==> src/rtl/mem_port_scheduler_if.sv <==
// Bundles the store-queue, load-request and data-memory signals of the scheduler.
// The slave modport is the scheduler side, the master modport the environment side.
`ifndef NUM_D_REG
`define NUM_D_REG 32
`endif

interface mem_port_scheduler_if #(
  parameter int L  = 8,
  parameter int RW = $clog2(`NUM_D_REG)
);
  logic              st_valid;
  logic              st_ready;
  logic              sq_push;
  logic              sq_pop;
  logic [15:0]       sq_head_addr;
  logic [15:0]       sq_head_data;
  logic [$clog2(L):0] sq_count;
  logic              ld_valid;
  logic [15:0]       ld_addr;
  logic [RW-1:0]     ld_reg;
  logic              ld_ready;
  logic              mem_en;
  logic              mem_we;
  logic [15:0]       mem_addr;
  logic [15:0]       mem_wdata;
  logic              ld_done;
  logic [RW-1:0]     ld_done_reg;
  logic              drain;
  logic              drain_done;

  modport slave (
    input  st_valid, sq_head_addr, sq_head_data, ld_valid, ld_addr, ld_reg, drain,
    output st_ready, sq_push, sq_pop, sq_count, ld_ready, mem_en, mem_we,
           mem_addr, mem_wdata, ld_done, ld_done_reg, drain_done
  );

  modport master (
    output st_valid, sq_head_addr, sq_head_data, ld_valid, ld_addr, ld_reg, drain,
    input  st_ready, sq_push, sq_pop, sq_count, ld_ready, mem_en, mem_we,
           mem_addr, mem_wdata, ld_done, ld_done_reg, drain_done
  );
endinterface

==> src/rtl/mem_port_scheduler.sv <==
// Arbitrates a single data-memory port between a store queue and a load stream,
// with head-address ordering, store-starvation limit and forced drain.
`ifndef NUM_D_REG
`define NUM_D_REG 32
`endif

module mem_port_scheduler #(
  parameter int L          = 8,
  parameter int MEM_LAT    = 2,
  parameter int STARVE_MAX = 4
) (
  input  logic                 clk,
  input  logic                 n_rst,
  mem_port_scheduler_if.slave  bus
);
  localparam int CNT_W = $clog2(L) + 1;
  localparam int REG_W = $clog2(`NUM_D_REG);
  localparam int LAT_W = (MEM_LAT > 1) ? $clog2(MEM_LAT) : 1;
  localparam int STV_W = $clog2(STARVE_MAX + 1);
  localparam bit MULTI = (MEM_LAT > 1);
  localparam logic [CNT_W-1:0] FULL      = CNT_W'(L);
  localparam logic [LAT_W-1:0] BUSY_INIT = LAT_W'((MEM_LAT > 1) ? (MEM_LAT - 2) : 0);
  localparam logic [LAT_W-1:0] LD_INIT   = LAT_W'((MEM_LAT > 1) ? (MEM_LAT - 1) : 0);
  localparam logic [STV_W-1:0] STV_MAX   = STV_W'(STARVE_MAX);

  typedef enum logic {S_IDLE = 1'b0, S_BUSY = 1'b1} state_t;

  state_t             r_state, w_state_nxt;
  logic [LAT_W-1:0]   r_busy_cnt, w_busy_cnt_nxt;
  logic [CNT_W-1:0]   r_sq_count;
  logic [STV_W-1:0]   r_starve;
  logic               r_ld_pend;
  logic [LAT_W-1:0]   r_ld_left;
  logic [REG_W-1:0]   r_ld_reg;
  logic               r_ld_done;
  logic [REG_W-1:0]   r_ld_done_reg;

  logic               w_idle, w_nonempty, w_full, w_st_pref;
  logic               w_st_issue, w_ld_issue, w_push, w_ld_fire;
  logic [REG_W-1:0]   w_fire_reg;

  assign w_idle     = (r_state == S_IDLE);
  assign w_nonempty = (r_sq_count != {CNT_W{1'b0}});
  assign w_full     = (r_sq_count == FULL);
  // A store wins whenever waiting would be unsafe or pointless for it.
  assign w_st_pref  = bus.drain | w_full | (r_starve == STV_MAX) | ~bus.ld_valid
                    | (bus.ld_addr == bus.sq_head_addr);
  assign w_push     = n_rst & bus.st_valid & ~w_full;
  assign w_ld_fire  = MULTI ? (r_ld_pend && (r_ld_left == LAT_W'(1))) : w_ld_issue;
  assign w_fire_reg = MULTI ? r_ld_reg : bus.ld_reg;

  assign bus.st_ready    = ~n_rst | ~w_full;
  assign bus.sq_push     = w_push;
  assign bus.sq_pop      = w_st_issue;
  assign bus.sq_count    = r_sq_count;
  assign bus.ld_ready    = w_ld_issue;
  assign bus.mem_en      = w_st_issue | w_ld_issue;
  assign bus.mem_we      = w_st_issue;
  assign bus.mem_addr    = w_st_issue ? bus.sq_head_addr : (w_ld_issue ? bus.ld_addr : 16'h0000);
  assign bus.mem_wdata   = w_st_issue ? bus.sq_head_data : 16'h0000;
  assign bus.ld_done     = n_rst & r_ld_done;
  assign bus.ld_done_reg = r_ld_done_reg;
  assign bus.drain_done  = n_rst & bus.drain & ~w_nonempty & w_idle;

  // FSM next state and issue decision
  always_comb begin
    w_st_issue     = 1'b0;
    w_ld_issue     = 1'b0;
    w_state_nxt    = r_state;
    w_busy_cnt_nxt = r_busy_cnt;
    case (r_state)
      S_IDLE: begin
        if (n_rst && w_nonempty && w_st_pref) w_st_issue = 1'b1;
        else if (n_rst && bus.ld_valid)       w_ld_issue = 1'b1;
        else                                  w_ld_issue = 1'b0;
        if ((w_st_issue || w_ld_issue) && MULTI) begin
          w_state_nxt    = S_BUSY;
          w_busy_cnt_nxt = BUSY_INIT;
        end else begin
          w_state_nxt    = S_IDLE;
          w_busy_cnt_nxt = {LAT_W{1'b0}};
        end
      end
      S_BUSY: begin
        if (r_busy_cnt == {LAT_W{1'b0}}) w_state_nxt = S_IDLE;
        else                             w_busy_cnt_nxt = r_busy_cnt - LAT_W'(1);
      end
      default: w_state_nxt = S_IDLE;
    endcase
  end

  // FSM state register
  always_ff @(posedge clk) begin
    if (!n_rst) begin
      r_state    <= S_IDLE;
      r_busy_cnt <= {LAT_W{1'b0}};
    end else begin
      r_state    <= w_state_nxt;
      r_busy_cnt <= w_busy_cnt_nxt;
    end
  end

  // Store-queue occupancy
  always_ff @(posedge clk) begin
    if (!n_rst) begin
      r_sq_count <= {CNT_W{1'b0}};
    end else begin
      case ({w_push, w_st_issue})
        2'b10:   r_sq_count <= r_sq_count + CNT_W'(1);
        2'b01:   r_sq_count <= r_sq_count - CNT_W'(1);
        default: r_sq_count <= r_sq_count;
      endcase
    end
  end

  // Count loads that overtook a waiting store
  always_ff @(posedge clk) begin
    if (!n_rst)                              r_starve <= {STV_W{1'b0}};
    else if (!w_nonempty || w_st_issue)      r_starve <= {STV_W{1'b0}};
    else if (w_ld_issue && r_starve != STV_MAX) r_starve <= r_starve + STV_W'(1);
    else                                     r_starve <= r_starve;
  end

  // Track the single in-flight load and report its completion
  always_ff @(posedge clk) begin
    if (!n_rst) begin
      r_ld_pend     <= 1'b0;
      r_ld_left     <= {LAT_W{1'b0}};
      r_ld_reg      <= {REG_W{1'b0}};
      r_ld_done     <= 1'b0;
      r_ld_done_reg <= {REG_W{1'b0}};
    end else begin
      r_ld_done <= w_ld_fire;
      if (w_ld_fire) r_ld_done_reg <= w_fire_reg;
      else           r_ld_done_reg <= r_ld_done_reg;
      if (w_ld_issue) begin
        r_ld_pend <= MULTI;
        r_ld_left <= LD_INIT;
        r_ld_reg  <= bus.ld_reg;
      end else if (r_ld_pend) begin
        r_ld_left <= r_ld_left - LAT_W'(1);
        r_ld_pend <= (r_ld_left != LAT_W'(1));
      end else begin
        r_ld_pend <= 1'b0;
      end
    end
  end
endmodule

==> src/flat_wrapper.sv <==
// flat-port wrapper written by rule: the top's interface ports become plain ports
module mem_port_scheduler_flat 
#(
  parameter int L          = 8,
  parameter int MEM_LAT    = 2,
  parameter int STARVE_MAX = 4
)
  (clk, n_rst, bus_st_valid, bus_sq_head_addr, bus_sq_head_data, bus_ld_valid, bus_ld_addr, bus_ld_reg, bus_drain, bus_st_ready, bus_sq_push, bus_sq_pop, bus_sq_count, bus_ld_ready, bus_mem_en, bus_mem_we, bus_mem_addr, bus_mem_wdata, bus_ld_done, bus_ld_done_reg, bus_drain_done);
  mem_port_scheduler_if #(.L(L), .RW(($clog2(`NUM_D_REG)))) bus_i ();
  input  logic clk;
  input  logic n_rst;
  input wire logic [$bits(bus_i.st_valid)-1:0] bus_st_valid;
  input wire logic [$bits(bus_i.sq_head_addr)-1:0] bus_sq_head_addr;
  input wire logic [$bits(bus_i.sq_head_data)-1:0] bus_sq_head_data;
  input wire logic [$bits(bus_i.ld_valid)-1:0] bus_ld_valid;
  input wire logic [$bits(bus_i.ld_addr)-1:0] bus_ld_addr;
  input wire logic [$bits(bus_i.ld_reg)-1:0] bus_ld_reg;
  input wire logic [$bits(bus_i.drain)-1:0] bus_drain;
  output wire logic [$bits(bus_i.st_ready)-1:0] bus_st_ready;
  output wire logic [$bits(bus_i.sq_push)-1:0] bus_sq_push;
  output wire logic [$bits(bus_i.sq_pop)-1:0] bus_sq_pop;
  output wire logic [$bits(bus_i.sq_count)-1:0] bus_sq_count;
  output wire logic [$bits(bus_i.ld_ready)-1:0] bus_ld_ready;
  output wire logic [$bits(bus_i.mem_en)-1:0] bus_mem_en;
  output wire logic [$bits(bus_i.mem_we)-1:0] bus_mem_we;
  output wire logic [$bits(bus_i.mem_addr)-1:0] bus_mem_addr;
  output wire logic [$bits(bus_i.mem_wdata)-1:0] bus_mem_wdata;
  output wire logic [$bits(bus_i.ld_done)-1:0] bus_ld_done;
  output wire logic [$bits(bus_i.ld_done_reg)-1:0] bus_ld_done_reg;
  output wire logic [$bits(bus_i.drain_done)-1:0] bus_drain_done;
  assign bus_i.st_valid = bus_st_valid;
  assign bus_i.sq_head_addr = bus_sq_head_addr;
  assign bus_i.sq_head_data = bus_sq_head_data;
  assign bus_i.ld_valid = bus_ld_valid;
  assign bus_i.ld_addr = bus_ld_addr;
  assign bus_i.ld_reg = bus_ld_reg;
  assign bus_i.drain = bus_drain;
  assign bus_st_ready = bus_i.st_ready;
  assign bus_sq_push = bus_i.sq_push;
  assign bus_sq_pop = bus_i.sq_pop;
  assign bus_sq_count = bus_i.sq_count;
  assign bus_ld_ready = bus_i.ld_ready;
  assign bus_mem_en = bus_i.mem_en;
  assign bus_mem_we = bus_i.mem_we;
  assign bus_mem_addr = bus_i.mem_addr;
  assign bus_mem_wdata = bus_i.mem_wdata;
  assign bus_ld_done = bus_i.ld_done;
  assign bus_ld_done_reg = bus_i.ld_done_reg;
  assign bus_drain_done = bus_i.drain_done;
  mem_port_scheduler #(.L(L), .MEM_LAT(MEM_LAT), .STARVE_MAX(STARVE_MAX)) u_core (.clk(clk), .n_rst(n_rst), .bus(bus_i));
endmodule
==> config.mk <==
export PLATFORM = asap7
export DESIGN_NAME = mem_port_scheduler_flat
export DESIGN_NICKNAME = d
export VERILOG_FILES = /design/src/rtl/mem_port_scheduler_if.sv /design/src/rtl/mem_port_scheduler.sv /design/src/flat_wrapper.sv
export SDC_FILE = /design/constraint.sdc
export NUM_CORES = 1
export LEC_CHECK = 0
export BUFFER_PORTS_ARGS = -buffer_cell BUFx2_ASAP7_75t_R
export CAP_MARGIN = 20
export CORE_MARGIN = 2
export CORE_UTILIZATION = 45
export CORNER = WC
export CTS_BUF_LIST = BUFx8_ASAP7_75t_R
export CTS_CLUSTER_DIAMETER = 50
export DETAILED_ROUTE_END_ITERATION = 12
export PLACE_DENSITY = 0.83
export SLEW_MARGIN = 5
export SYNTH_ARGS = -nofsm -noshare
export SYNTH_HDL_FRONTEND = slang
export SYNTH_SLANG_ARGS = --single-unit
==> constraint.sdc <==
# times in ps, capacitances in fF
create_clock -name clk -period 1470 [get_ports clk]
set_input_delay 220.5 -clock clk [delete_from_list [all_inputs] [get_ports clk]]
set_output_delay 220.5 -clock clk [all_outputs]
set_load 0.5 [all_outputs]
==> metrics.yaml <==
outcome: "finished, final reports clean"
post_cts_resized: 0
drive_gt1_share_pct: 60.5
gp_congestion: 0.547
synth_seq_cells: 21
synth-seq-area-share_pct: 23.9
hold_path_class: "reg2reg"
io_buffers: 106
internal_power_mw: 0.0478
worstPathRequired_ps: 1250
wl_per_cell_um: 1.97
vias_per_cell: 6.25
cp_top_family: "simple AND/OR/NAND/NOR gates"
final_hold_viol_count: 0
core_area_um2: 54.3
cts_tree: "built"
synthToLayoutAreaGrowth_pct: 32.0
drcViolationCount: 0
dieArea_um2: 133
cpMostUsedCell: "BUFx2"
fp.dieH_um: 11.5
swShare_pct: 36.3
clockPowerShare_pct: 13.2
final.setup.tns_ps: 0
fin_nets: 364
path_cells: "BUFx2, XOR2x2, OR4x1, OR2x2, OA21x2, NOR2x1, BUFx2, OR2x2, BUFx2"
htree_levels: 1
utilization_pct: 62.3
slew_headroom_pct: 42.8
power.density_nw_per_um2: 2240
grt_overflow: 0
worst_pin_slew_ps: 183
vias: 2237
synthTopCellsByArea: "DFFHQNx1 24%, XOR2x2 10%, AND2x2 8.5%"
fin_crit_ps: 889
dr.pass1.iters: 2
grtUsageTotal_pct: 6.27
final_common_cell: "BUFx2"
synth_top_cell_by_area: "DFFHQNx1"
clk_pin_slew_ps: 24
grt_pass1_vias: 2219
rows: 27
dpl.cell_count: 354
cp_max_fo: 38
dpl.hpwl_um: 616
layout.cells.non_filler: 358
p_leak_nw: 449
insertion_delay_ps: 64
drv_slew: 0
syn_inst: 212
initial_core_util_pct: 47.2
p_switching_mw: 0.0275
r2r-end: "u_core.bus.sq_count[2]"
die_x_um: 11.5
cp_slowest_stage_delay_ps: 104
yosysWarnings: 1
drv_cap: 0
syn_avg_cell_area_um2: 0.121
drtAntennaViolNets: 0
fmax_mhz: 1120
cts_setup_buffers: 0
r2r_cells: 11
diodes: 0
holdPathEnd: "u_core.r_ld_reg[2]"
endpoint_kind: "output pin"
netlist_area_um2: 25.6
mostFrequentLayoutCells: "107 x BUFx2, 25 x AND2x2, 21 x INVx1, 21 x DFFHQNx1, 16 x XOR2x2"
worstSetupPathType: "in2out"
drt_iter0_drc: 60
fin_crit_sh_pct: 60.5
pwr-share-seq_pct: 29.2
grt_first_pass_wirelength_mm: 1.09
cts_sinks: 21
arrival_ps: 669
setup_violations: 0
p_comb_share_pct: 57.6
crit_path_top_delay_cell: "BUFx2"
clock_skew_ps: 2.45
ctsHoldBuffers: 0
cts_inserted_buffers: 3
min_path_cells: 2
ios: 107
rsz0062_at_grt: "no"
crit_buf_inv: 3
r2r_start: "u_core.bus.sq_count[1]"
yosys.area.top_type_share_pct: 23.9
grt_max_degree: 39
vdd_ir_drop_max_v: 0.000569
startpoint_type: "primary input"
r2r_slack_ps: 834
wirelength_um: 707
cts_root_buf: "BUFx8"
cts_buffer_depth: 2
hp-start: "u_core.r_ld_reg[2]"
synth.distinct_cells: 33
synth_nets: 271
[through the flow]
step	total power [mW]	hold slack, ps	worst slack (ps)	area [um^2]
2_1_floorplan	0.0543	94.6	667	25.6
3_3_place_gp	0.0661	96.5	578	33.2
3_5_place_dp	0.0664	96.7	581	33.2
4_1_cts	0.0761	99.2	581	33.8
5_1_grt	0.0787	102	564	33.8
6_report	0.0757	97.8	581	33.8
[synth_stat cells, drive strengths merged]
master / instances
NAND3: 1
OA31: 1
NOR3: 2
AND5: 1
AND4: 4
BUF: 19
INV: 23
FA: 1
AND2: 25
OR3: 10
OR2: 7
OAI21: 9
AND3: 4
XNOR2: 2
XOR2: 17
AO32: 2
OR4: 7
NOR2: 12
OA21: 4
DFFHQN: 21
OR5: 1
AO21: 3
AO22: 16
OA211: 10
NAND2: 10
[worst reg2reg max path, stage by stage (launching register included)]
cell	delay, ps
DFFHQNx1	107
NAND3x1	60
NOR2x1	46
NOR3x1	48
OA21x2	55
NOR2x1	28
AND2x2	40
FAx1	43
NOR2x1	37
AO32x1	59
OR5x1	81
OAI21x1	15
[cell type report]
| cell class | count | area [um^2] |
|---|---|---|
| repair buffers | 107 | 7.80 |
| multi-input cells | 149 | 16.6 |
| flip-flops and latches | 21 | 6.12 |
| inverters | 23 | 1.11 |
| clock buffers | 3 | 0.525 |
| fillers | 310 | 20.5 |
| clock inverters | 1 | 0.0583 |
| well taps | 54 | 1.57 |
[layer usage]
layer	global-route usage, %	vias up	wire length, um
M7	0	-	0
M6	0	0	0
M5	4.61	2	87
M4	3.39	89	80
M3	13.0	180	347
M2	9.79	1074	191
M1	-	892	-
[how the worst max path moves through the flow]
| stage | endpoint | slack (ps) | start | cells after the start |
|---|---|---|---|---|
| floorplan | u_core.bus.sq_count[2] | 667 | bus_sq_head_addr[7] | 13 |
| global placement | bus_mem_en | 578 | bus_sq_head_addr[7] | 9 |
| detailed placement | bus_mem_en | 581 | bus_sq_head_addr[0] | 9 |
| CTS | bus_mem_en | 581 | bus_sq_head_addr[0] | 9 |
| global route | bus_mem_wdata[4] | 564 | bus_sq_head_addr[7] | 9 |
| finish | bus_mem_en | 581 | bus_sq_head_addr[7] | 9 |
[cells by family after synthesis]
logic type	share of synthesized area, %
adders and majority gates	0.797
and+or+nand+nor	30.4
buffers and inverters	11.2
AOI/OAI and AO/OA	21.7
DFF	23.9
xor gates and xnor gates	12.1
[power groups by stage]
stage / logic, mW / clock network [mW] / registers [mW]
6_report: 0.0436 / 0.00996 / 0.0221
5_1_grt: 0.0459 / 0.0104 / 0.0223
4_1_cts: 0.0440 / 0.0100 / 0.0221
3_5_place_dp: 0.0439 / 0 / 0.0225
3_3_place_gp: 0.0435 / 0 / 0.0225
2_1_floorplan: 0.0324 / 0 / 0.0219
Power figures use the tool's default switching activity.
